This run uses the IHP SG13G2 PDK with a modified .lib file. The gates' delay, capacitance and power values were changed, so the results differ from those of the original IHP SG13G2. The other PDK files (.lef, .gds, wire RC) are unchanged.

[src/rtl/cpu_control_fsm_pkg.sv]
// Shared widths, opcode values, FSM states and control-field encodings for the
// multi-cycle CPU sequencer.
package cpu_control_fsm_pkg;
  localparam int INSTRUCTION_WIDTH = 33;
  localparam int WIDTH_OPCODE      = 5;
  localparam int REGFILE_ADDR_BITS = 4;
  localparam int IMMEDIATE_WIDTH   = 16;
  localparam int PC_WIDTH          = 16;

  localparam logic [WIDTH_OPCODE-1:0] INSTR_NOP  = 5'd0;
  localparam logic [WIDTH_OPCODE-1:0] INSTR_LR   = 5'd1;
  localparam logic [WIDTH_OPCODE-1:0] INSTR_LI   = 5'd2;
  localparam logic [WIDTH_OPCODE-1:0] INSTR_SR   = 5'd3;
  localparam logic [WIDTH_OPCODE-1:0] INSTR_MOVE = 5'd4;
  localparam logic [WIDTH_OPCODE-1:0] INSTR_ADD  = 5'd5;
  localparam logic [WIDTH_OPCODE-1:0] INSTR_ADDI = 5'd6;
  localparam logic [WIDTH_OPCODE-1:0] INSTR_SUB  = 5'd7;
  localparam logic [WIDTH_OPCODE-1:0] INSTR_CMP  = 5'd8;
  localparam logic [WIDTH_OPCODE-1:0] INSTR_AND  = 5'd9;
  localparam logic [WIDTH_OPCODE-1:0] INSTR_OR   = 5'd10;
  localparam logic [WIDTH_OPCODE-1:0] INSTR_NOT  = 5'd11;
  localparam logic [WIDTH_OPCODE-1:0] INSTR_SHL  = 5'd12;
  localparam logic [WIDTH_OPCODE-1:0] INSTR_SHR  = 5'd13;
  localparam logic [WIDTH_OPCODE-1:0] INSTR_BNE  = 5'd14;
  localparam logic [WIDTH_OPCODE-1:0] INSTR_BE   = 5'd15;

  localparam logic [3:0] ALU_OP_ADD  = 4'd0;
  localparam logic [3:0] ALU_OP_SUB  = 4'd1;
  localparam logic [3:0] ALU_OP_AND  = 4'd2;
  localparam logic [3:0] ALU_OP_OR   = 4'd3;
  localparam logic [3:0] ALU_OP_NOT  = 4'd4;
  localparam logic [3:0] ALU_OP_SHL  = 4'd5;
  localparam logic [3:0] ALU_OP_SHR  = 4'd6;
  localparam logic [3:0] ALU_OP_PASS = 4'd7;

  localparam logic [1:0] WB_SEL_ALU = 2'd0;
  localparam logic [1:0] WB_SEL_MEM = 2'd1;
  localparam logic [1:0] WB_SEL_IMM = 2'd2;
  localparam logic [1:0] WB_SEL_REG = 2'd3;

  typedef enum logic [2:0] {
    ST_IDLE, ST_FETCH, ST_DECODE, ST_EXEC, ST_MEM, ST_WB, ST_TRAP
  } state_t;
endpackage

[src/rtl/cpu_control_fsm_ctrl_decode.sv]
// Opcode -> static control fields consumed by the sequencer FSM.
module ctrl_decode
  import cpu_control_fsm_pkg::*;
(
  input  logic [WIDTH_OPCODE-1:0] i_opcode,
  output logic [3:0]              o_alu_op,
  output logic                    o_alu_src_imm,
  output logic [1:0]              o_wb_sel,
  output logic                    o_use_rs2,
  output logic                    o_needs_mem,
  output logic                    o_needs_wb,
  output logic                    o_is_branch,
  output logic                    o_illegal
);
  always_comb begin
    o_alu_op      = ALU_OP_PASS;
    o_alu_src_imm = 1'b0;
    o_wb_sel      = WB_SEL_ALU;
    o_use_rs2     = 1'b0;
    o_needs_mem   = 1'b0;
    o_needs_wb    = 1'b0;
    o_is_branch   = 1'b0;
    o_illegal     = 1'b0;
    case (i_opcode)
      INSTR_NOP:  ;
      INSTR_LR:   begin o_alu_op = ALU_OP_ADD; o_alu_src_imm = 1'b1; o_needs_mem = 1'b1;
                        o_needs_wb = 1'b1; o_wb_sel = WB_SEL_MEM; end
      INSTR_LI:   begin o_needs_wb = 1'b1; o_wb_sel = WB_SEL_IMM; end
      INSTR_SR:   begin o_alu_op = ALU_OP_ADD; o_alu_src_imm = 1'b1; o_needs_mem = 1'b1; end
      INSTR_MOVE: begin o_needs_wb = 1'b1; o_wb_sel = WB_SEL_REG; end
      INSTR_ADD:  begin o_alu_op = ALU_OP_ADD; o_use_rs2 = 1'b1; o_needs_wb = 1'b1; end
      INSTR_ADDI: begin o_alu_op = ALU_OP_ADD; o_alu_src_imm = 1'b1; o_needs_wb = 1'b1; end
      INSTR_SUB:  begin o_alu_op = ALU_OP_SUB; o_use_rs2 = 1'b1; o_needs_wb = 1'b1; end
      INSTR_CMP:  o_alu_op = ALU_OP_SUB;
      INSTR_AND:  begin o_alu_op = ALU_OP_AND; o_use_rs2 = 1'b1; o_needs_wb = 1'b1; end
      INSTR_OR:   begin o_alu_op = ALU_OP_OR;  o_use_rs2 = 1'b1; o_needs_wb = 1'b1; end
      INSTR_NOT:  begin o_alu_op = ALU_OP_NOT; o_needs_wb = 1'b1; end
      INSTR_SHL:  begin o_alu_op = ALU_OP_SHL; o_use_rs2 = 1'b1; o_needs_wb = 1'b1; end
      INSTR_SHR:  begin o_alu_op = ALU_OP_SHR; o_use_rs2 = 1'b1; o_needs_wb = 1'b1; end
      INSTR_BNE,
      INSTR_BE:   begin o_alu_op = ALU_OP_SUB; o_is_branch = 1'b1; end
      default:    o_illegal = 1'b1;
    endcase
  end
endmodule

[src/rtl/decode_instruction.sv]
// Splits an instruction word into opcode, three register fields and immediate.
module decode_instruction
  import cpu_control_fsm_pkg::*;
(
  input  logic [INSTRUCTION_WIDTH-1:0] i_instr,
  output logic [WIDTH_OPCODE-1:0]      o_opcode,
  output logic [REGFILE_ADDR_BITS-1:0] o_reg_dest,
  output logic [REGFILE_ADDR_BITS-1:0] o_reg_source_1,
  output logic [REGFILE_ADDR_BITS-1:0] o_reg_source_2,
  output logic [IMMEDIATE_WIDTH-1:0]   o_immediate
);
  assign o_opcode       = i_instr[32:28];
  assign o_reg_dest     = i_instr[27:24];
  assign o_reg_source_1 = i_instr[23:20];
  assign o_reg_source_2 = i_instr[19:16];
  assign o_immediate    = i_instr[15:0];
endmodule

[src/rtl/cpu_control_fsm.sv]
// Multi-cycle sequencer: owns PC/IR/flags/retired count and steps each
// instruction through FETCH/DECODE/EXEC/MEM/WB.
module cpu_control_fsm
  import cpu_control_fsm_pkg::*;
(
  input  logic                         clk,
  input  logic                         reset,
  input  logic                         run,
  output logic [PC_WIDTH-1:0]          imem_addr,
  output logic                         imem_req,
  input  logic                         imem_ready,
  input  logic [INSTRUCTION_WIDTH-1:0] imem_data,
  output logic [REGFILE_ADDR_BITS-1:0] rf_raddr1,
  output logic [REGFILE_ADDR_BITS-1:0] rf_raddr2,
  output logic [REGFILE_ADDR_BITS-1:0] rf_waddr,
  output logic                         rf_we,
  output logic [1:0]                   wb_sel,
  output logic [3:0]                   alu_op,
  output logic                         alu_src_imm,
  input  logic                         alu_zero,
  input  logic                         alu_neg,
  output logic [IMMEDIATE_WIDTH-1:0]   imm_out,
  output logic                         dmem_req,
  output logic                         dmem_we,
  input  logic                         dmem_ready,
  output logic                         flag_z,
  output logic                         flag_n,
  output logic                         halted,
  output logic [15:0]                  retired
);
  state_t                         r_state, w_state_nxt;
  logic [PC_WIDTH-1:0]            r_pc;
  logic [INSTRUCTION_WIDTH-1:0]   r_ir;
  logic [15:0]                    r_retired;
  logic                           r_flag_z, r_flag_n;

  logic [WIDTH_OPCODE-1:0]        w_opcode;
  logic [REGFILE_ADDR_BITS-1:0]   w_rd, w_rs1, w_rs2;
  logic [IMMEDIATE_WIDTH-1:0]     w_imm;
  logic                           w_use_rs2, w_needs_mem, w_needs_wb, w_is_branch, w_illegal;
  logic                           w_ir_load, w_finish, w_take, w_flag_load;
  logic [PC_WIDTH-1:0]            w_off;

  decode_instruction u_dec (
    .i_instr(r_ir), .o_opcode(w_opcode), .o_reg_dest(w_rd),
    .o_reg_source_1(w_rs1), .o_reg_source_2(w_rs2), .o_immediate(w_imm)
  );

  ctrl_decode u_ctrl (
    .i_opcode(w_opcode), .o_alu_op(alu_op), .o_alu_src_imm(alu_src_imm),
    .o_wb_sel(wb_sel), .o_use_rs2(w_use_rs2), .o_needs_mem(w_needs_mem),
    .o_needs_wb(w_needs_wb), .o_is_branch(w_is_branch), .o_illegal(w_illegal)
  );

  // Branch offset sign-extended to PC width; PC math wraps silently.
  assign w_off = PC_WIDTH'($signed(w_imm));

  always_ff @(posedge clk or posedge reset) begin
    if (reset) begin
      r_state   <= ST_IDLE;
      r_pc      <= '0;
      r_ir      <= '0;
      r_retired <= '0;
      r_flag_z  <= 1'b0;
      r_flag_n  <= 1'b0;
    end else begin
      r_state <= w_state_nxt;
      if (w_ir_load) r_ir <= imem_data;
      if (w_flag_load) begin
        r_flag_z <= alu_zero;
        r_flag_n <= alu_neg;
      end
      if (w_finish) begin
        r_pc      <= w_take ? r_pc + PC_WIDTH'(1) + w_off : r_pc + PC_WIDTH'(1);
        r_retired <= r_retired + 16'd1;
      end
    end
  end

  always_comb begin
    w_state_nxt = r_state;
    w_ir_load   = 1'b0;
    w_finish    = 1'b0;
    w_take      = 1'b0;
    w_flag_load = 1'b0;
    imem_req    = 1'b0;
    dmem_req    = 1'b0;
    dmem_we     = 1'b0;
    rf_we       = 1'b0;
    case (r_state)
      ST_IDLE:   if (run) w_state_nxt = ST_FETCH;
      ST_FETCH: begin
        imem_req = 1'b1;
        if (imem_ready) begin
          w_ir_load   = 1'b1;
          w_state_nxt = ST_DECODE;
        end
      end
      ST_DECODE: begin
        if (w_illegal)                 w_state_nxt = ST_TRAP;
        else if (w_opcode == INSTR_NOP) w_finish   = 1'b1;
        else                           w_state_nxt = ST_EXEC;
      end
      ST_EXEC: begin
        if (w_needs_mem)      w_state_nxt = ST_MEM;
        else if (w_needs_wb)  w_state_nxt = ST_WB;
        else begin
          w_finish    = 1'b1;
          w_flag_load = (w_opcode == INSTR_CMP);
          w_take      = w_is_branch & ((w_opcode == INSTR_BE) ? alu_zero : ~alu_zero);
        end
      end
      ST_MEM: begin
        dmem_req = 1'b1;
        dmem_we  = (w_opcode == INSTR_SR);
        if (dmem_ready) begin
          if (w_needs_wb) w_state_nxt = ST_WB;
          else            w_finish    = 1'b1;
        end
      end
      ST_WB: begin
        rf_we    = (w_rd != '0);
        w_finish = 1'b1;
      end
      ST_TRAP:   ;
      default:   w_state_nxt = ST_IDLE;
    endcase
    if (w_finish) w_state_nxt = ST_FETCH;
  end

  assign imem_addr = r_pc;
  assign rf_raddr1 = w_rd;
  assign rf_raddr2 = w_use_rs2 ? w_rs2 : w_rs1;
  assign rf_waddr  = w_rd;
  assign imm_out   = w_imm;
  assign flag_z    = r_flag_z;
  assign flag_n    = r_flag_n;
  assign halted    = (r_state == ST_TRAP);
  assign retired   = r_retired;
endmodule
[config.mk]
export PLATFORM = ihp-sg13g2
export DESIGN_NAME = cpu_control_fsm
export DESIGN_NICKNAME = d
export VERILOG_FILES = /design/src/rtl/cpu_control_fsm_pkg.sv /design/src/rtl/cpu_control_fsm_ctrl_decode.sv /design/src/rtl/decode_instruction.sv /design/src/rtl/cpu_control_fsm.sv
export SDC_FILE = /design/constraint.sdc
export NUM_CORES = 1
export LEC_CHECK = 0
export BUFFER_PORTS_ARGS = -buffer_cell sg13g2_buf_4
export CAP_MARGIN = 20
export CORE_MARGIN = 22
export CORE_UTILIZATION = 30
export CTS_CLUSTER_DIAMETER = 200
export DETAILED_ROUTE_END_ITERATION = 7
export LIB_FILES = /design/modified/sg13g2_stdcell_typ_1p20V_25C.lib
export PLACE_DENSITY = 0.55
export SLEW_MARGIN = 20
export SYNTH_ARGS = -nofsm -noshare
export SYNTH_HDL_FRONTEND = slang
export SYNTH_SLANG_ARGS = --single-unit
[constraint.sdc]
create_clock -name clk -period 2.17 [get_ports clk]
set_input_delay 0.1085 -clock clk [delete_from_list [all_inputs] [get_ports clk]]
set_output_delay 0.1085 -clock clk [all_outputs]
set_load 0.05 [all_outputs]
[ihp-sg13g2_excerpts/config.mk]
# Excerpt of ihp-sg13g2/config.mk
# A value set with ?= is a default, which the design's own settings replace.
export DONT_USE_CELLS += \
sg13g2_lgcp_1 \
sg13g2_sighold \
sg13g2_slgcp_1 \
sg13g2_dfrbp_2
export MIN_ROUTING_LAYER    ?= Metal2
export MAX_ROUTING_LAYER    ?= Metal5
[ihp-sg13g2_excerpts/tech.lef]
# Excerpt of ihp-sg13g2/lef/sg13g2_tech.lef
LAYER Metal1
  TYPE ROUTING ;
  DIRECTION HORIZONTAL ;
  PITCH 0.42 ;
  WIDTH 0.16 ;
END Metal1
LAYER Metal2
  TYPE ROUTING ;
  DIRECTION VERTICAL ;
  PITCH 0.48 ;
  WIDTH 0.20 ;
END Metal2
LAYER Metal3
  TYPE ROUTING ;
  DIRECTION HORIZONTAL ;
  PITCH 0.42 ;
  WIDTH 0.20 ;
END Metal3
LAYER Metal4
  TYPE ROUTING ;
  DIRECTION VERTICAL ;
  PITCH 0.48 ;
  WIDTH 0.20 ;
END Metal4
LAYER Metal5
  TYPE ROUTING ;
  DIRECTION HORIZONTAL ;
  PITCH 0.42 ;
  WIDTH 0.20 ;
END Metal5
# Excerpt of ihp-sg13g2/lef/sg13g2_stdcell.lef
SITE CoreSite
  CLASS CORE ;
  SIZE 0.48 BY 3.78 ;
END CoreSite
[ihp-sg13g2_excerpts/setRC.tcl]
# Excerpt of ihp-sg13g2/setRC.tcl
# kohm/um and pF/um, for estimates until the routed wires are extracted.
set_layer_rc -layer Metal2 -resistance 2.53519E-03 -capacitance 1.69121E-04
set_layer_rc -layer Metal3 -resistance 1.54329E-03 -capacitance 1.82832E-04
set_layer_rc -layer Metal4 -resistance 6.31424E-04 -capacitance 1.66454E-04
set_layer_rc -layer Metal5 -resistance 6.84051E-04 -capacitance 8.57431E-05
set_wire_rc -signal -resistance 2.07259E-03 -capacitance 1.73072E-04
set_wire_rc -clock -resistance 2.48603E-03 -capacitance 1.44812E-04
[ihp-sg13g2_excerpts/modified/cells.lib]
/* Modified .lib (not the original IHP SG13G2 values) */
/* Excerpt of the modified library that the flow read. Cells: for some kinds of gate, the type with
   the most total area after synthesis of the first run. Some cells of the worst setup path after
   synthesis of the first run are included. Some of that path's arcs have their delay table, with
   only the index points near the path's slews and loads. Where several tables fit an arc's edges,
   the slowest sets its delay; tables that set no delay on this path are left out. Further tables
   are examples, with their first few index points only. Other cells, attributes and tables are
   omitted. */
/* /design/modified/sg13g2_stdcell_typ_1p20V_25C.lib (modified) */
library (sg13g2_stdcell_typ_1p20V_25C) {
  delay_model : table_lookup;
  capacitive_load_unit (1,pf);
  leakage_power_unit : "1pW";
  time_unit : "1ns";
  voltage_unit : "1V";
  nom_voltage : 1.2;
  power_lut_template (POWER_7x7ds1) {
    variable_1 : input_transition_time;
    variable_2 : total_output_net_capacitance;
  }
  lu_table_template (TIMING_DELAY_7x7ds1) {
    variable_1 : input_net_transition;
    variable_2 : total_output_net_capacitance;
  }
  power_lut_template (passive_POWER_7x1ds1) {
    variable_1 : input_transition_time;
  }
  cell (sg13g2_a21oi_1) {
    area : 9.072;
    cell_leakage_power : 65.2519;
    pin (Y) {
      direction : "output";
      function : "!((A1*A2)+B1)";
    }
    pin (A1) {
      direction : "input";
      capacitance : 0.00262211;
      rise_capacitance : 0.00259775;
      fall_capacitance : 0.00264647;
    }
    pin (A2) {
      direction : "input";
      capacitance : 0.00265306;
      rise_capacitance : 0.00269336;
      fall_capacitance : 0.00261275;
    }
    pin (B1) {
      direction : "input";
      capacitance : 0.00250411;
      rise_capacitance : 0.00256546;
      fall_capacitance : 0.00244278;
    }
  }
  cell (sg13g2_a221oi_1) {
    area : 14.5152;
    pin (Y) {
      direction : "output";
      function : "!((A1*A2)+(B1*B2)+C1)";
      timing () {
        related_pin : "A2";
        timing_sense : negative_unate;
        timing_type : combinational;
        when : "(A1 * B1 * !B2 * !C1)";
        cell_rise (TIMING_DELAY_7x7ds1) {
          index_1 ("0.0186, 0.0966, 0.174");
          index_2 ("0.001, 0.0234");
          values ( \
            "0.100828, 0.270537", \
            "0.126555, 0.297333", \
            "0.144032, 0.317239" \
          );
        }
      }
    }
    pin (A1) {
      direction : "input";
      capacitance : 0.0025809;
      rise_capacitance : 0.00255889;
      fall_capacitance : 0.00260291;
    }
    pin (A2) {
      direction : "input";
      capacitance : 0.00261215;
      rise_capacitance : 0.00265416;
      fall_capacitance : 0.00257015;
    }
    pin (B1) {
      direction : "input";
      capacitance : 0.00254434;
      rise_capacitance : 0.0025371;
      fall_capacitance : 0.00255158;
    }
    pin (B2) {
      direction : "input";
      capacitance : 0.00262791;
      rise_capacitance : 0.00268417;
      fall_capacitance : 0.00257167;
    }
    pin (C1) {
      direction : "input";
      capacitance : 0.00248463;
      rise_capacitance : 0.00255203;
      fall_capacitance : 0.00241723;
    }
  }
  cell (sg13g2_and2_1) {
    area : 9.072;
    cell_leakage_power : 86.6943;
    pin (X) {
      direction : "output";
      function : "(A*B)";
    }
    pin (A) {
      direction : "input";
      capacitance : 0.00231373;
      rise_capacitance : 0.00231538;
      fall_capacitance : 0.00231207;
    }
    pin (B) {
      direction : "input";
      capacitance : 0.00230787;
      rise_capacitance : 0.00235644;
      fall_capacitance : 0.00225929;
    }
  }
  cell (sg13g2_and3_1) {
    area : 12.7008;
    pin (X) {
      direction : "output";
      function : "(A*B*C)";
      timing () {
        related_pin : "B";
        timing_sense : positive_unate;
        timing_type : combinational;
        cell_rise (TIMING_DELAY_7x7ds1) {
          index_1 ("0.0186, 0.0966, 0.174");
          index_2 ("0.001, 0.0234");
          values ( \
            "0.130818, 0.230435", \
            "0.171311, 0.271879", \
            "0.201374, 0.30414" \
          );
        }
      }
    }
    pin (A) {
      direction : "input";
      capacitance : 0.00230751;
      rise_capacitance : 0.00230103;
      fall_capacitance : 0.00231398;
    }
    pin (B) {
      direction : "input";
      capacitance : 0.00228811;
      rise_capacitance : 0.00232644;
      fall_capacitance : 0.00224978;
    }
    pin (C) {
      direction : "input";
      capacitance : 0.00229546;
      rise_capacitance : 0.00234472;
      fall_capacitance : 0.0022462;
    }
  }
  cell (sg13g2_buf_1) {
    area : 7.2576;
    cell_leakage_power : 60.6744;
    pin (X) {
      direction : "output";
      function : "A";
    }
    pin (A) {
      direction : "input";
      capacitance : 0.00169754;
      rise_capacitance : 0.00171955;
      fall_capacitance : 0.00167554;
    }
  }
  cell (sg13g2_buf_2) {
    area : 9.072;
    pin (X) {
      direction : "output";
      function : "A";
      timing () {
        related_pin : "A";
        timing_sense : positive_unate;
        timing_type : combinational;
        cell_rise (TIMING_DELAY_7x7ds1) {
          index_1 ("0.0186, 0.0966");
          index_2 ("0.001, 0.0468, 0.078");
          values ( \
            "0.0437333, 0.0984376, 0.132574", \
            "0.0729366, 0.128484, 0.162583" \
          );
        }
      }
    }
    pin (A) {
      direction : "input";
      capacitance : 0.00196444;
      rise_capacitance : 0.00199725;
      fall_capacitance : 0.00193164;
    }
  }
  cell (sg13g2_dfrbpq_1) {
    area : 48.9888;
    cell_leakage_power : 250.153;
    pin (Q) {
      direction : "output";
      function : "IQ";
      timing () {
        related_pin : "CLK";
        timing_sense : non_unate;
        timing_type : rising_edge;
        cell_rise (TIMING_DELAY_7x7ds1) {
          index_1 ("0.0186, 0.0966, 0.174");
          index_2 ("0.039, 0.0648");
          values ( \
            "0.267521, 0.340109", \
            "0.306165, 0.378392", \
            "0.331958, 0.404174" \
          );
        }
      }
    }
    pin (CLK) {
      direction : "input";
      capacitance : 0.00240962;
      rise_capacitance : 0.00258333;
      fall_capacitance : 0.00220696;
      internal_power () {
        rise_power (passive_POWER_7x1ds1) {
          index_1 ("0.0186, 0.0966, 0.174");
          values ( \
            "0.0133666, 0.0128992, 0.0129311" \
          );
        }
      }
    }
    pin (D) {
      direction : "input";
      capacitance : 0.00123507;
      rise_capacitance : 0.00122629;
      fall_capacitance : 0.00124386;
    }
    pin (RESET_B) {
      direction : "input";
      capacitance : 0.00442539;
      rise_capacitance : 0.00443403;
      fall_capacitance : 0.00441819;
    }
    ff (IQ,IQN) {
      clear : "RESET_B'";
      clocked_on : "CLK";
      next_state : "D";
    }
  }
  cell (sg13g2_inv_1) {
    area : 5.4432;
    cell_leakage_power : 30.2415;
    pin (Y) {
      direction : "output";
      function : "!(A)";
      timing () {
        related_pin : "A";
        timing_sense : negative_unate;
        timing_type : combinational;
        cell_rise (TIMING_DELAY_7x7ds1) {
          index_1 ("0.0186, 0.0966");
          index_2 ("0.001, 0.0234, 0.039");
          values ( \
            "0.0252946, 0.104423, 0.157609", \
            "0.0489951, 0.156676, 0.211981" \
          );
        }
      }
    }
    pin (A) {
      direction : "input";
      capacitance : 0.00243733;
      rise_capacitance : 0.00248132;
      fall_capacitance : 0.00239335;
    }
  }
  cell (sg13g2_mux2_1) {
    area : 18.144;
    cell_leakage_power : 152.73;
    pin (X) {
      direction : "output";
      function : "(!S*A0)+(S*A1)";
      timing () {
        related_pin : "A0";
        timing_sense : positive_unate;
        timing_type : combinational;
        cell_rise (TIMING_DELAY_7x7ds1) {
          index_1 ("0.0186, 0.0966, 0.174");
          index_2 ("0.001, 0.0234");
          values ( \
            "0.0972031, 0.184091", \
            "0.140898, 0.228195", \
            "0.170631, 0.259027" \
          );
        }
      }
      internal_power () {
        related_pin : "S";
        rise_power (POWER_7x7ds1) {
          index_1 ("0.0186, 0.0966");
          index_2 ("0.001, 0.0234, 0.039");
          values ( \
            "0.00626297, 0.00652559, 0.00654456", \
            "0.00619995, 0.00644924, 0.00648954" \
          );
        }
      }
    }
    pin (A0) {
      direction : "input";
      capacitance : 0.00233566;
      rise_capacitance : 0.00237133;
      fall_capacitance : 0.00229999;
    }
    pin (A1) {
      direction : "input";
      capacitance : 0.00242307;
      rise_capacitance : 0.0024586;
      fall_capacitance : 0.00238755;
    }
    pin (S) {
      direction : "input";
      capacitance : 0.00424226;
      rise_capacitance : 0.00428114;
      fall_capacitance : 0.00420339;
    }
  }
  cell (sg13g2_nand2_1) {
    area : 7.2576;
    cell_leakage_power : 51.1847;
    pin (Y) {
      direction : "output";
      function : "!(A*B)";
    }
    pin (A) {
      direction : "input";
      capacitance : 0.00245304;
      rise_capacitance : 0.00248849;
      fall_capacitance : 0.00241759;
    }
    pin (B) {
      direction : "input";
      capacitance : 0.0025314;
      rise_capacitance : 0.00263163;
      fall_capacitance : 0.00243117;
    }
  }
  cell (sg13g2_nand3b_1) {
    area : 12.7008;
    pin (Y) {
      direction : "output";
      function : "!(!A_N*B*C)";
      timing () {
        related_pin : "B";
        timing_sense : negative_unate;
        timing_type : combinational;
        cell_fall (TIMING_DELAY_7x7ds1) {
          index_1 ("0.0186, 0.0966");
          index_2 ("0.001, 0.0234");
          values ( \
            "0.0669155, 0.22898", \
            "0.0964232, 0.268867" \
          );
        }
      }
    }
    pin (A_N) {
      direction : "input";
      capacitance : 0.00188918;
      rise_capacitance : 0.00191464;
      fall_capacitance : 0.0018637;
    }
    pin (B) {
      direction : "input";
      capacitance : 0.00252713;
      rise_capacitance : 0.00261697;
      fall_capacitance : 0.00243727;
    }
    pin (C) {
      direction : "input";
      capacitance : 0.00254136;
      rise_capacitance : 0.00264448;
      fall_capacitance : 0.00243825;
    }
  }
  cell (sg13g2_nor2_1) {
    area : 7.2576;
    cell_leakage_power : 56.388;
    pin (Y) {
      direction : "output";
      function : "!(A+B)";
    }
    pin (A) {
      direction : "input";
      capacitance : 0.00206766;
      rise_capacitance : 0.00204828;
      fall_capacitance : 0.00208704;
    }
    pin (B) {
      direction : "input";
      capacitance : 0.00198496;
      rise_capacitance : 0.00203508;
      fall_capacitance : 0.00193483;
    }
  }
  cell (sg13g2_nor3_1) {
    area : 9.072;
    pin (Y) {
      direction : "output";
      function : "!(A+B+C)";
      timing () {
        related_pin : "B";
        timing_sense : negative_unate;
        timing_type : combinational;
        cell_rise (TIMING_DELAY_7x7ds1) {
          index_1 ("0.0186, 0.0966");
          index_2 ("0.001, 0.0234");
          values ( \
            "0.0691889, 0.26206", \
            "0.0935884, 0.289927" \
          );
        }
      }
    }
    pin (A) {
      direction : "input";
      capacitance : 0.00204747;
      rise_capacitance : 0.00201969;
      fall_capacitance : 0.00207524;
    }
    pin (B) {
      direction : "input";
      capacitance : 0.00205514;
      rise_capacitance : 0.0020486;
      fall_capacitance : 0.00206168;
    }
    pin (C) {
      direction : "input";
      capacitance : 0.00197116;
      rise_capacitance : 0.0020238;
      fall_capacitance : 0.00191851;
    }
  }
  cell (sg13g2_o21ai_1) {
    area : 9.072;
    cell_leakage_power : 55.7216;
    pin (Y) {
      direction : "output";
      function : "!((A1+A2)*B1)";
      timing () {
        related_pin : "A1";
        timing_sense : negative_unate;
        timing_type : combinational;
        cell_rise (TIMING_DELAY_7x7ds1) {
          index_1 ("0.0186, 0.0966");
          index_2 ("0.001, 0.0234");
          values ( \
            "0.0574837, 0.192319", \
            "0.0819995, 0.220188" \
          );
        }
      }
      internal_power () {
        related_pin : "B1";
        rise_power (POWER_7x7ds1) {
          index_1 ("0.0186, 0.0966, 0.174");
          index_2 ("0.001, 0.0234, 0.039");
          values ( \
            "0.0012083, 0.00157471, 0.00156927", \
            "0.00109887, 0.00140631, 0.00143412", \
            "0.00120466, 0.00130311, 0.00140039" \
          );
        }
      }
    }
    pin (A1) {
      direction : "input";
      capacitance : 0.00259609;
      rise_capacitance : 0.00266742;
      fall_capacitance : 0.00252477;
    }
    pin (A2) {
      direction : "input";
      capacitance : 0.00257226;
      rise_capacitance : 0.00271621;
      fall_capacitance : 0.00242832;
    }
    pin (B1) {
      direction : "input";
      capacitance : 0.00247142;
      rise_capacitance : 0.00254071;
      fall_capacitance : 0.00240212;
    }
  }
  cell (sg13g2_or2_1) {
    area : 9.072;
    cell_leakage_power : 40.2132;
    pin (X) {
      direction : "output";
      function : "(A+B)";
      timing () {
        related_pin : "A";
        timing_sense : positive_unate;
        timing_type : combinational;
        cell_rise (TIMING_DELAY_7x7ds1) {
          index_1 ("0.0186, 0.0966");
          index_2 ("0.001, 0.0234, 0.039");
          values ( \
            "0.0687674, 0.149256, 0.202244", \
            "0.114107, 0.195234, 0.248287" \
          );
        }
      }
    }
    pin (A) {
      direction : "input";
      capacitance : 0.00202437;
      rise_capacitance : 0.00201663;
      fall_capacitance : 0.00203212;
    }
    pin (B) {
      direction : "input";
      capacitance : 0.00188364;
      rise_capacitance : 0.00192615;
      fall_capacitance : 0.00184112;
    }
  }
  cell (sg13g2_tielo) {
    area : 7.2576;
    cell_leakage_power : 32.3949;
    pin (L_LO) {
      direction : "output";
      function : "0";
    }
  }
  cell (sg13g2_xnor2_1) {
    area : 14.5152;
    cell_leakage_power : 142.18;
    pin (Y) {
      direction : "output";
      function : "!(A^B)";
      timing () {
        related_pin : "B";
        timing_sense : non_unate;
        timing_type : combinational;
        cell_rise (TIMING_DELAY_7x7ds1) {
          index_1 ("0.0186, 0.0966");
          index_2 ("0.001, 0.0234");
          values ( \
            "0.063639, 0.243284", \
            "0.101843, 0.291901" \
          );
        }
      }
    }
    pin (A) {
      direction : "input";
      capacitance : 0.00399147;
      rise_capacitance : 0.00401504;
      fall_capacitance : 0.00396791;
    }
    pin (B) {
      direction : "input";
      capacitance : 0.0036127;
      rise_capacitance : 0.00362782;
      fall_capacitance : 0.00359758;
    }
  }
}
Results with the modified .lib:
Use of the excerpt's cells after synthesis of the first run:

Instances and area
* dfrbpq_1: count 70, area of all instances 3429.2 sq um
* mux2_1: count 32, area of all instances 580.6 sq um
* o21ai_1: count 62, area of all instances 562.5 sq um
* buf_1: count 77, area of all instances 558.8 sq um
* a21oi_1: count 44, area of all instances 399.2 sq um
* nand2_1: count 55, area of all instances 399.2 sq um
* xnor2_1: count 25, area of all instances 362.9 sq um
* nor2_1: count 47, area of all instances 341.1 sq um
* nor3_1: count 26, area of all instances 235.9 sq um
* a221oi_1: count 15, area of all instances 217.7 sq um
* and2_1: count 17, area of all instances 154.2 sq um
* and3_1: count 12, area of all instances 152.4 sq um
* inv_1: count 20, area of all instances 108.9 sq um
* or2_1: count 12, area of all instances 108.9 sq um
* buf_2: count 10, area of all instances 90.7 sq um
* nand3b_1: count 5, area of all instances 63.5 sq um
* tielo: count 1, area of all instances 7.3 sq um
* other types (18): count 137, area of all instances 1590.9 sq um
* total: count 667, area of all instances 9363.8 sq um

Cell delays on the worst setup path before layout of the first run:

OpenSTA, ideal clock, no wires.

* path kind: reg2reg
* launch clock arrival: 0.0000 ns

Arc by arc
* dfrbpq_1: arc CLK->Q, edge in and out rise->rise, input slew 0.0000 ns, load capacitance 0.0565 pF, cell delay 0.3077 ns, arrival at the output 0.3077 ns
* buf_8: arc A->X, edge in and out rise->rise, input slew 0.2382 ns, load capacitance 0.0167 pF, cell delay 0.1088 ns, arrival at the output 0.4165 ns
* and4_1: arc D->X, edge in and out rise->rise, input slew 0.0253 ns, load capacitance 0.0020 pF, cell delay 0.1924 ns, arrival at the output 0.6090 ns
* buf_2: arc A->X, edge in and out rise->rise, input slew 0.0533 ns, load capacitance 0.0148 pF, cell delay 0.0732 ns, arrival at the output 0.6822 ns
* and3_1: arc A->X, edge in and out rise->rise, input slew 0.0334 ns, load capacitance 0.0020 pF, cell delay 0.1311 ns, arrival at the output 0.8133 ns
* buf_2: arc A->X, edge in and out rise->rise, input slew 0.0378 ns, load capacitance 0.0150 pF, cell delay 0.0677 ns, arrival at the output 0.8811 ns
* xnor2_1: arc B->Y, edge in and out rise->rise, input slew 0.0334 ns, load capacitance 0.0092 pF, cell delay 0.1370 ns, arrival at the output 1.0180 ns
* nand2b_1: arc A_N->Y, edge in and out rise->rise, input slew 0.1476 ns, load capacitance 0.0023 pF, cell delay 0.1228 ns, arrival at the output 1.1409 ns
* and3_1: arc B->X, edge in and out rise->rise, input slew 0.0444 ns, load capacitance 0.0103 pF, cell delay 0.1856 ns, arrival at the output 1.3265 ns
* nand3_1: arc C->Y, edge in and out rise->fall, input slew 0.0801 ns, load capacitance 0.0100 pF, cell delay 0.1587 ns, arrival at the output 1.4852 ns
* a221oi_1: arc A2->Y, edge in and out fall->rise, input slew 0.1300 ns, load capacitance 0.0041 pF, cell delay 0.1576 ns, arrival at the output 1.6428 ns
* nor3_1: arc A->Y, edge in and out rise->fall, input slew 0.1050 ns, load capacitance 0.0021 pF, cell delay 0.0623 ns, arrival at the output 1.7052 ns
* nor3_1: arc B->Y, edge in and out fall->rise, input slew 0.0382 ns, load capacitance 0.0026 pF, cell delay 0.0893 ns, arrival at the output 1.7945 ns
* nand3b_1: arc B->Y, edge in and out rise->fall, input slew 0.0740 ns, load capacitance 0.0036 pF, cell delay 0.1075 ns, arrival at the output 1.9019 ns
* xor2_1: arc B->X, edge in and out fall->fall, input slew 0.0745 ns, load capacitance 0.0012 pF, cell delay 0.1404 ns, arrival at the output 2.0424 ns

* data arrival time: 2.0424 ns
* data required time: 2.0316 ns
* setup slack: -0.0107 ns

Results with the modified .lib:
==> metrics.csv, run 1 <==
stage,metric,value,unit
status,outcome,finished with violations,
status,violated checks,fanout limit,
sta,final setup fails,0,
clocking,cts hold-fix bufs,0,
floorplanning,effective utilization at floorplan,30.6,%
floorplanning,Total Die Area,0.0487,sq mm
sta,Final Hold Fails,0,
layout,utilization after layout,39.4,%
global_routing,GRT Metal2 Usage,15.9,%
global_routing,largest net degree at the start of global routing,17,
clocking,Clock Tree Root,buf_8,
sta,Fmax achieved,491,MHz
global_routing,GR Overflow Total,0,
global_routing,Metal3 usage,10.7,%
routing,DR iter-0 viols,273,
worst_setup_path,Crit path max-delay family,simple AND/OR/NAND/NOR gates,
clocking,# clock sinks,70,
sta,final critical-path required period,2.04,ns
worst_setup_path,worst-path cell chain,and4_1 > buf_1 > and4_2 > and4_1 > a221oi_1 > o21ai_1 > a221oi_1 > or3_1 > nand2_1 > nor3_2 > nand3b_1 > xor2_1,
floorplanning,Rows,46,
synthesis,synthesized area,0.00936,sq mm
sta,Slew @ Worst Pin,0.397,ns
pwr,VDD IR max,6130,uV
clocking,CTS tree,done,
pwr,Leak,690,nW
synthesis,Yosys cell types,35,
sta,Max Slew Vio Count,0,
clocking,Num CTS Buffers,17,
synthesis,Synth Instances,667,
worst_setup_path,CP arrival,2.10,ns
clocking,H-tree levels,4,
place,port bufs,112,
worst_setup_path,"Req. time, crit path",2.24,ns
layout,Inserted Diodes,0,
sta,Final period util,93.8,%
clocking,Clock Latency Late Sink,0.20,ns
worst_setup_path,crit path capture type,flip-flop,
layout,area grow syn2layout,28.8,%
global_routing,vias in the first global route,5403,
synthesis,Syn Nets,707,
synthesis,"Seq/Total Area, Yosys",36.6,%
global_routing,Metal4 Resource Use GR,0.00915,%
layout,fin nets,876,
routing,DR pass1 iterations,5,
pwr,pwr/cell area,774,mW/mm^2
floorplanning,Core Area,0.0306,sq mm
worst_setup_path,Crit-path slowest cell,and4_2,
routing,vias,5341,
sta,clock skew,0.00616,ns
synthesis,Yosys top cell area share,36.6,%
place,RePlAce Congestion,0.556,
worst_setup_path,"slowest stage delay, CP",0.29,ns
floorplanning,io pins,114,
worst_setup_path,startpoint types,flip-flop,
worst_setup_path,Buf/Inv on CP,1,
min_path,Hold WC Path Type,primary input to flip-flop,
sta,RSZ-0062 raised after global routing,yes,
global_routing,global-route wire length before repair,36300,um
global_routing,Total GRT Usage,6.51,%
global_routing,busiest grt layer,Metal2,
floorplanning,Die X,221,um
routing,Via density,6.33,
synthesis,post-synth top area cell,dfrbpq_1,
job,Max Cap Viol,0,
synthesis,YS warnings,1,
routing,drt drc,0,
synthesis,dominant synthesized flop cell,dfrbpq_1,
floorplanning,Die Y-Extent,221,um
routing,Routed WL per cell,27.9,um
clocking,Longest Clk Path Bufs,2,
routing,DRT Wirelength,23500,um
worst_setup_path,Max Fanout on Critical Path,7,
sta,worst hold slack,0.0530,ns
sta,max-fanout violation count,1,
worst_setup_path,WS Path Type,flip-flop to flip-flop,
layout,share of layout cells above drive strength 1,18.8,%
synthesis,main area contributors after synthesis,"dfrbpq_1, mux2_1, o21ai_1",
synthesis,syn_area_per_cell,14.0,sq um
routing,ANT nets after route,0,
sta,relative slew slack,84.2,%
clocking,"Clk pin slew, worst setup/hold paths",0.02,ns
floorplanning,Well Taps,0,
synthesis,register bit total from synthesis,70,
global_routing,antenna violations before repair,0,
place,post-DP HPWL,18800,um
==> stage by stage <==
step	instance area (sq um)	TNS, ns	power (W)	instances	worst slack [ns]
after floorplan	9360	0	0.00602	667	0.00218
after global placement	11000	0	0.00729	791	0.0327
after detailed placement	11000	-0.0336	0.00734	791	-0.0336
after CTS	11800	0	0.00919	819	0.00517
after global routing	12100	-0.128	0.00985	844	-0.0462
final	12100	0	0.00933	844	0.134
==> synthesized netlist by cell type (2+ instances only) <==
cell type  instances
or2_1             12
o21ai_1           62
or3_1              3
nand4_1           10
xnor2_1           25
nor3_1            26
nor2_1            47
buf_1             77
nand3_1           28
a221oi_1          15
nor4_1            21
a22oi_1            8
and4_1             8
nand3b_1           5
dfrbpq_1          70
xor2_1            14
buf_4              4
and3_2             2
buf_2             10
a21oi_1           44
and2_1            17
a21o_1            13
mux2_1            32
nand2b_1           8
and3_1            12
inv_1             20
nand2_1           55
or4_1              2
nor2b_1            9
buf_8              3
==> state kept, by name, indices dropped and copies added (netlist names) <==
register	flops
imem_addr	16
r_state	3
retired	16
r_ir	33
flag_n	1
flag_z	1
==> worst reg2reg max path, stage delays in order, from the launching register on <==
cell      delay (ns)
dfrbpq_2        0.20
and4_1          0.22
buf_1           0.10
and4_2          0.29
and4_1          0.28
a221oi_1        0.06
o21ai_1         0.12
a221oi_1        0.08
or3_1           0.19
nand2_1         0.06
nor3_2          0.03
nand3b_1        0.13
xor2_1          0.15
==> area by class of cell <==
class	instances	area, sq um
inverter	21	120
sequential	70	3450
clock buffer	17	749
tie	1	7.26
fill	1964	18600
clock inverter	10	54.4
timing repair buffer	244	2590
multi-input combinational	481	5090
==> worst paths after layout <==
kind / from / slack, ns / end / cells past startpoint
min in group asynchronous: reset / 0.31 / retired[6] / 2
setup / recovery: imem_addr[0] / 0.13 / imem_addr[15] / 12
hold reg to reg: imem_addr[15] / 0.28 / imem_addr[15] / 1
hold / removal: imem_data[7] / 0.05 / r_ir[7] / 3
max in group asynchronous: reset / 1.39 / r_ir[30] / 5
setup reg to reg: imem_addr[0] / 0.13 / imem_addr[15] / 12
==> routing by layer <==
layer	part of all wire [%]	wire (um)	vias up
Metal1	-	-	2701
Metal4	4.1	975	2
Metal2	50	11800	2444
Metal5	0.034	8	-
Metal3	46	10700	194
==> cells by family after synthesis <==
group                  share of synthesized area [%]
AO/OA/AOI/OAI                                   15.3
XOR/XNOR                                        6.05
buffers and inverters                           9.59
flip-flops                                      36.6
multiplexers                                    6.20
other                                         0.0775
AND/OR/NAND/NOR                                 26.2
==> layout by cell type (no fill, tap or decap), drive strengths merged <==
| cell type | n |
|---|---|
| a21o | 13 |
| a21oi | 44 |
| a221oi | 15 |
| a22oi | 8 |
| and2 | 17 |
| and3 | 14 |
| and4 | 8 |
| buf | 261 |
| dfrbpq | 70 |
| inv | 31 |
| mux2 | 32 |
| nand2 | 55 |
| nand2b | 8 |
| nand3 | 28 |
| nand3b | 5 |
| nand4 | 10 |
| nor2 | 48 |
| nor2b | 9 |
| nor3 | 27 |
| nor4 | 21 |
| o21ai | 62 |
| or2 | 12 |
| or3 | 4 |
| or4 | 2 |
| tielo | 1 |
| xnor2 | 25 |
| xor2 | 14 |
==> power breakdown <==
part	internal (W)	total, W	switching (W)
Sequential	0.00294	0.00322	0.000287
Clock	0.00140	0.00181	0.000410
Combinational	0.00190	0.00429	0.00239
Total	0.00624	0.00933	0.00309
==> timing repair <==
item | in CTS | in global routing
resized for setup | 1 | 17
pin swaps | 2 | 32
setup buffers | 1 | 25
setup endpoints to repair | 2 | 11
No activity file was read; power rests on OpenSTA's default activity.
==> run 2: changes to the inputs <==
--- a/config.mk
+++ b/config.mk
@@ -7,12 +7,13 @@
 export LEC_CHECK = 0
 export BUFFER_PORTS_ARGS = -buffer_cell sg13g2_buf_4
 export CAP_MARGIN = 20
-export CORE_MARGIN = 22
 export CORE_UTILIZATION = 30
+export CTS_BUF_LIST = sg13g2_buf_8
 export CTS_CLUSTER_DIAMETER = 200
 export DETAILED_ROUTE_END_ITERATION = 7
 export LIB_FILES = /design/modified/sg13g2_stdcell_typ_1p20V_25C.lib
 export PLACE_DENSITY = 0.55
+export RECOVER_POWER = 50
 export SLEW_MARGIN = 20
 export SYNTH_ARGS = -nofsm -noshare
 export SYNTH_HDL_FRONTEND = slang
Results with the modified .lib:
==> metrics.csv, run 2 (synthesis gave the netlist of run 1 again) <==
stage,metric,value,unit,change
sta,Max Slew Vio Count,0,,unchanged
status,violated checks,fanout limit,,
place,Area after DPL,0.0110,sq mm,+0.31%
pwr,clock network power share,13.2,%,-6.2 points
floorplanning,Rows,46,,unchanged
job,Max Cap Viol,0,,unchanged
routing,Routed WL per cell,27.7,um,-0.78%
clocking,Num CTS Buffers,17,,unchanged
sta,Final Hold Fails,0,,unchanged
global_routing,antenna violations before repair,0,,unchanged
clocking,Clock Latency Late Sink,0.16,ns,-0.04 ns
layout,share of layout cells above drive strength 1,12.9,%,-6.0 points
status,outcome,finished with violations,,
worst_setup_path,Buf/Inv on CP,2,,+1
sta,clock skew,0.00468,ns,-0.00148 ns
layout,utilization after layout,36.9,%,-2.5 points
clocking,H-tree levels,4,,unchanged
worst_setup_path,crit path capture type,flip-flop,,
sta,final setup fails,0,,unchanged
floorplanning,effective utilization at floorplan,30.6,%,unchanged
routing,drt drc,0,,unchanged
worst_setup_path,Crit path max-delay family,simple AND/OR/NAND/NOR gates,,
layout,fin nets,871,,-0.57%
place,RePlAce Congestion,0.560,,+0.70%
pwr,Flop pwr share,38.7,%,+4.1 points
pwr,combinational share of power,48.1,%,+2.1 points
worst_setup_path,CP arrival,2.09,ns,about the same
floorplanning,Total Die Area,0.0448,sq mm,-8.0%
global_routing,global-route wire length before repair,35500,um,-2.2%
layout,multi-input logic area,0.00511,sq mm,+0.43%
worst_setup_path,startpoint types,flip-flop,,
layout,"commonest non-fill, non-tap cell in the layout",buf_1,,
sta,final critical-path required period,2.06,ns,+0.0230 ns
layout,Reg area,0.00344,sq mm,-0.16%
floorplanning,Die Y-Extent,212,um,-4.1%
worst_setup_path,Max Fanout on Critical Path,7,,unchanged
place,post-DP HPWL,18600,um,-1.1%
routing,Via density,6.26,,-1.0%
pwr,Leak,707,nW,+2.5%
min_path,Hold WC Path Type,primary input to flip-flop,,
routing,vias,5256,,-1.6%
global_routing,GR Overflow Total,0,,unchanged
layout,max reg flops,33,,unchanged
global_routing,Total GRT Usage,6.91,%,+0.40 points
pwr,pwr/cell area,731,mW/mm^2,-5.6%
floorplanning,Core Area,0.0306,sq mm,unchanged
clocking,Clock Tree Root,buf_8,,
floorplanning,Well Taps,0,,unchanged
worst_setup_path,"Req. time, crit path",2.20,ns,-0.04 ns
worst_setup_path,WS Path Type,flip-flop to flip-flop,,
pwr,Pint,0.00525,W,-16%
sta,Fmax achieved,486,MHz,-1.1%
global_routing,vias in the first global route,5382,,-0.39%
layout,"Most flops, register",r_ir,,
clocking,Longest Clk Path Bufs,2,,unchanged
layout,Inserted Diodes,0,,unchanged
pwr,VDD IR max,7230,uV,+18%
floorplanning,io pins,114,,unchanged
routing,DR iter-0 viols,349,,+28%
layout,FILL cells,2011,,+2.4%
pwr,Sw Pwr,0.00300,W,-2.9%
worst_setup_path,Crit-path slowest cell,and4_1,,
global_routing,largest net degree at the start of global routing,17,,unchanged
routing,ANT nets after route,0,,unchanged
worst_setup_path,worst-path cell chain,inv_4 > buf_1 > and3_1 > or3_2 > and4_1 > and3_2 > and4_1 > and3_2 > and4_1 > nand2_1 > xnor2_1,,
worst_setup_path,"slowest stage delay, CP",0.23,ns,-0.06 ns
pwr,Final Total Pwr,0.00826,W,-12%
sta,RSZ-0062 raised after global routing,yes,,
layout,area grow syn2layout,20.7,%,
floorplanning,Die X,212,um,-4.1%
worst_setup_path,Critical Path Most Common Cell,and4_1,,
layout,most frequent cells in the layout,"buf_1, dfrbpq_1, o21ai_1",,
sta,max-fanout violation count,1,,unchanged
routing,DR pass1 iterations,5,,unchanged
sta,Final period util,94.9,%,+1.1 points
clocking,CTS tree,done,,
pwr,switching part of the total,36.4,%,+3.2 points
sta,relative slew slack,81.6,%,-2.6 points
routing,DRT Wirelength,23200,um,-1.4%
clocking,# clock sinks,70,,unchanged
layout,final instance area,0.0113,sq mm,-6.3%
clocking,"Clk pin slew, worst setup/hold paths",0.02,ns,about the same
place,port bufs,112,,unchanged
sta,Slew @ Worst Pin,0.462,ns,+0.0647 ns
run 2: cell count changes in the layout (fill, tap and decap cells not counted), moves of 2 or more:
| cell | previous run | this run |
|---|---|---|
| buf_8 | 1 | 17 |
| nand2_1 | 55 | 53 |
| nand2_2 | 0 | 2 |
| dfrbpq_2 | 9 | 6 |
| dfrbpq_1 | 61 | 64 |
| buf_4 | 112 | 57 |
| buf_16 | 16 | 0 |
| buf_1 | 126 | 174 |
run 2: final timing paths:
path | to | startpoint | slack [ns] | cells past startpoint
setup / recovery | retired[15] | r_state[1] | 0.11 | 11
hold / removal | r_ir[7] | imem_data[7] | 0.09 | 3
setup reg to reg | retired[15] | r_state[1] | 0.11 | 11
hold reg to reg | imem_addr[15] | imem_addr[15] | 0.29 | 1
max in group asynchronous | flag_n | reset | 1.30 | 5
min in group asynchronous | imem_addr[13] | reset | 0.43 | 2
run 2: layer usage:
metal,vias up,wire length (um),track usage (%)
Metal1,2682,-,-
Metal2,2416,11600,16.4
Metal3,158,10800,11.6
Metal4,0,817,0.109
Metal5,-,0,0
run 2: per-stage QoR:
step	TNS, ns	setup WS (ns)	cells	hold WS (ns)
detailed placement	0	0.00810	796	0.255
finish	0	0.111	839	0.0940
floorplan	0	0.00218	667	0.200
CTS	0	0.00257	823	0.0741
global placement	0	0.0478	796	0.253
global route	-0.113	-0.0313	839	0.0722
run 2: power by group through the flow:
stage | Sequential (W) | Clock (W) | Combinational [W]
after floorplan | 0.00331 | 0 | 0.00271
after global placement | 0.00320 | 0 | 0.00408
after detailed placement | 0.00322 | 0 | 0.00412
after CTS | 0.00321 | 0.00111 | 0.00413
after global routing | 0.00326 | 0.00117 | 0.00433
final | 0.00320 | 0.00109 | 0.00397
run 2: repair_timing:
action	CTS	global route
gates resized for setup	1	21
setup buffers	0	16
hold buffers	0	0
setup endpoints to repair	1	9
pin swaps	1	25
run 2: tightest hold or removal path, cell delays in order:
cell,delay (ns)
buf_4,0.04
nand2_1,0.03
o21ai_1,0.03
run 2: cell type report:
| type | count | share of cell area, % |
|---|---|---|
| Clock buffer | 17 | 3.55 |
| Clock inverter | 10 | 0.482 |
| Inverter | 21 | 1.08 |
| Multi-Input combinational cell | 481 | 45.2 |
| Sequential cell | 70 | 30.4 |
| Tie cell | 1 | 0.0642 |
| Timing Repair Buffer | 239 | 19.2 |
==> run 3: changes to the inputs <==
--- a/config.mk
+++ b/config.mk
@@ -7,12 +7,13 @@
 export LEC_CHECK = 0
 export BUFFER_PORTS_ARGS = -buffer_cell sg13g2_buf_4
 export CAP_MARGIN = 20
+export CORE_ASPECT_RATIO = 0.5
 export CORE_UTILIZATION = 30
 export CTS_BUF_LIST = sg13g2_buf_8
 export CTS_CLUSTER_DIAMETER = 200
 export DETAILED_ROUTE_END_ITERATION = 7
 export LIB_FILES = /design/modified/sg13g2_stdcell_typ_1p20V_25C.lib
-export PLACE_DENSITY = 0.55
+export PLACE_DENSITY = 0.53
 export RECOVER_POWER = 50
 export SLEW_MARGIN = 20
 export SYNTH_ARGS = -nofsm -noshare
==> constraint.sdc (replaced) <==
create_clock -name clk -period 2.2 [get_ports clk]
set_input_delay 0.11 -clock clk [delete_from_list [all_inputs] [get_ports clk]]
set_output_delay 0.11 -clock clk [all_outputs]
set_load 0.05 [all_outputs]
Results with the modified .lib:
==> metrics.csv, run 3 (synthesis gave the netlist of run 1 again) <==
stage,metric,value,unit,change
place,worst slack at placement,-0.0139,ns,-0.0220 ns
worst_setup_path,Crit-path slowest cell,or4_1,,
layout,multi-input logic area,0.00506,sq mm,-0.96%
routing,Via density,6.13,,-2.2%
sta,Fmax achieved,487,MHz,+0.30%
routing,DRT Wirelength,22300,um,-3.8%
sta,final worst slack,0.147,ns,+0.0361 ns
worst_setup_path,Critical Path Most Common Cell,nor3_1,,
worst_setup_path,WS Path Type,flip-flop to flip-flop,,
layout,Reg area,0.00344,sq mm,unchanged
global_routing,Total GRT Usage,6.49,%,-0.42 points
clocking,H-tree levels,4,,unchanged
layout,Inserted Diodes,0,,unchanged
pwr,pwr/cell area,723,mW/mm^2,-1.0%
worst_setup_path,worst-path cell chain,buf_1 > nand4_1 > buf_1 > buf_1 > nor4_1 > nor3_1 > nor4_1 > nor3_1 > or4_1 > a221oi_1 > nor3_1 > nor3_1 > nand3b_1 > xor2_1,,
clocking,Longest Clk Path Bufs,2,,unchanged
sta,clock skew,0.00487,ns,+0.000197 ns
layout,share of layout cells above drive strength 1,11.8,%,-1.1 points
clocking,Num CTS Buffers,17,,unchanged
layout,area grow syn2layout,19.5,%,
place,port bufs,112,,unchanged
layout,FILL cells,2007,,-0.20%
floorplanning,Die X,285,um,+35%
worst_setup_path,CP arrival,2.08,ns,about the same
routing,ANT nets after route,0,,unchanged
worst_setup_path,Crit path max-delay family,simple AND/OR/NAND/NOR gates,,
layout,utilization after layout,37.1,%,+0.25 points
floorplanning,Well Taps,0,,unchanged
pwr,Leak,689,nW,-2.6%
floorplanning,Core Area,0.0301,sq mm,-1.6%
layout,"commonest non-fill, non-tap cell in the layout",buf_1,,
global_routing,largest net degree at the start of global routing,17,,unchanged
layout,"Most flops, register",r_ir,,
min_path,Hold WC Path Type,primary input to flip-flop,,
layout,post-route insts no fill,833,,-0.72%
layout,fin nets,865,,-0.69%
sta,Slew @ Worst Pin,0.260,ns,-0.202 ns
sta,Final period util,93.3,%,-1.6 points
place,RePlAce Congestion,0.531,,-5.2%
worst_setup_path,Buf/Inv on CP,3,,+1
floorplanning,Die Y-Extent,160,um,-24%
worst_setup_path,crit path capture type,flip-flop,,
clocking,"Clk pin slew, worst setup/hold paths",0.02,ns,about the same
job,Max Cap Viol,0,,unchanged
sta,final critical-path required period,2.05,ns,-0.00607 ns
floorplanning,io pins,114,,unchanged
place,Inst Count DP,785,,-1.4%
routing,drt drc,0,,unchanged
worst_setup_path,startpoint types,flip-flop,,
sta,final setup TNS,0,ns,unchanged
clocking,Clock Tree Root,buf_8,,
clocking,# clock sinks,70,,unchanged
status,violated checks,fanout limit,,
worst_setup_path,Max Fanout on Critical Path,6,,-1
routing,Metal3 WL post-DR,9830,um,-8.8%
floorplanning,Rows,32,,-30%
clocking,Clock Latency Late Sink,0.15,ns,about the same
layout,most frequent cells in the layout,"buf_1, dfrbpq_1, o21ai_1",,
routing,Metal4 routed WL,397,um,-51%
status,outcome,finished with violations,,
global_routing,global-route wire length before repair,35000,um,-1.4%
floorplanning,effective utilization at floorplan,31.1,%,+0.50 points
routing,vias,5105,,-2.9%
global_routing,antenna violations before repair,0,,unchanged
pwr,Final Total Pwr,0.00809,W,-2.0%
routing,Routed WL per cell,26.8,um,-3.1%
clocking,CTS tree,done,,
sta,final setup fails,0,,unchanged
worst_setup_path,"slowest stage delay, CP",0.26,ns,+0.03 ns
sta,Max Slew Vio Count,0,,unchanged
sta,relative slew slack,89.6,%,+8.1 points
routing,DR iter-0 viols,373,,+6.9%
worst_setup_path,"Req. time, crit path",2.22,ns,+0.02 ns
routing,DR pass1 iterations,4,,-1
clocking,cts hold-fix bufs,0,,unchanged
floorplanning,Total Die Area,0.0456,sq mm,+1.7%
pwr,VDD IR max,19000,uV,+160%
layout,max reg flops,33,,unchanged
global_routing,GR Overflow Total,0,,unchanged
place,post-DP HPWL,17700,um,-4.6%
global_routing,vias in the first global route,5262,,-2.2%
sta,Final Hold Fails,0,,unchanged
routing,Metal2 WL,12100,um,+4.1%
sta,max-fanout violation count,1,,unchanged
==> run 3: cell count changes in the layout (fill, tap and decap cells not counted), sizes merged <==
cell / previous run / this run
buf: 255 / 249
==> run 3: metal layers <==
layer | part of all wire [%] | GRT usage (%)
Metal5 | 0.0090 | 0
Metal4 | 1.8 | 0
Metal3 | 44 | 10.4
Metal2 | 54 | 16.2
==> run 3: area by class of cell <==
type                            count  share of cell area, %
Tie cell                            1                 0.0649
Multi-Input combinational cell    481                   45.2
Sequential cell                    70                   30.7
Clock inverter                     10                  0.486
Clock buffer                       17                   3.58
Timing Repair Buffer              233                   18.9
Inverter                           21                   1.07
==> run 3: power by group <==
group / internal [W] / switching, W / total (W)
combinational: 0.00152 / 0.00234 / 0.00387
sequential: 0.00289 / 0.000248 / 0.00314
clock: 0.000734 / 0.000353 / 0.00109
==> run 3: timing repair <==
item / 4_1_cts / 5_1_grt
cloned: 0 / 0
setup buffers: 1 / 20
endpoints found under the setup margin: 1 / 8
hold endpoints to repair: 0 / 0
gates resized for setup: 0 / 14
pin swaps: 2 / 21
==> run 3: per-stage QoR <==
stage	hold slack, ns	area (sq um)
2_1_floorplan	0.202	9360
3_3_place_gp	0.254	10900
3_5_place_dp	0.255	10900
4_1_cts	0.0866	11400
5_1_grt	0.0786	11200
6_report	0.0992	11200
==> run 3: final timing paths <==
kind	start	slack [ns]	depth (start not counted)	endpoint
setup / recovery	imem_addr[1]	0.15	14	imem_addr[15]
setup reg to reg	imem_addr[1]	0.15	14	imem_addr[15]
min in group asynchronous	reset	0.37	2	retired[4]
hold reg to reg	imem_addr[15]	0.29	1	imem_addr[15]
max in group asynchronous	reset	1.30	5	imem_addr[10]
hold / removal	imem_data[11]	0.1	3	r_ir[11]
==> run 3: worst reg2reg max path, stage delays in order (launching register included) <==
cell and delay (ns):
dfrbpq_1 0.17, buf_1 0.10, nand4_1 0.15, buf_1 0.08, buf_1 0.08, nor4_1 0.13
nor3_1 0.10, nor4_1 0.14, nor3_1 0.08, or4_1 0.26, a221oi_1 0.16, nor3_1 0.07
nor3_1 0.11, nand3b_1 0.13, xor2_1 0.15
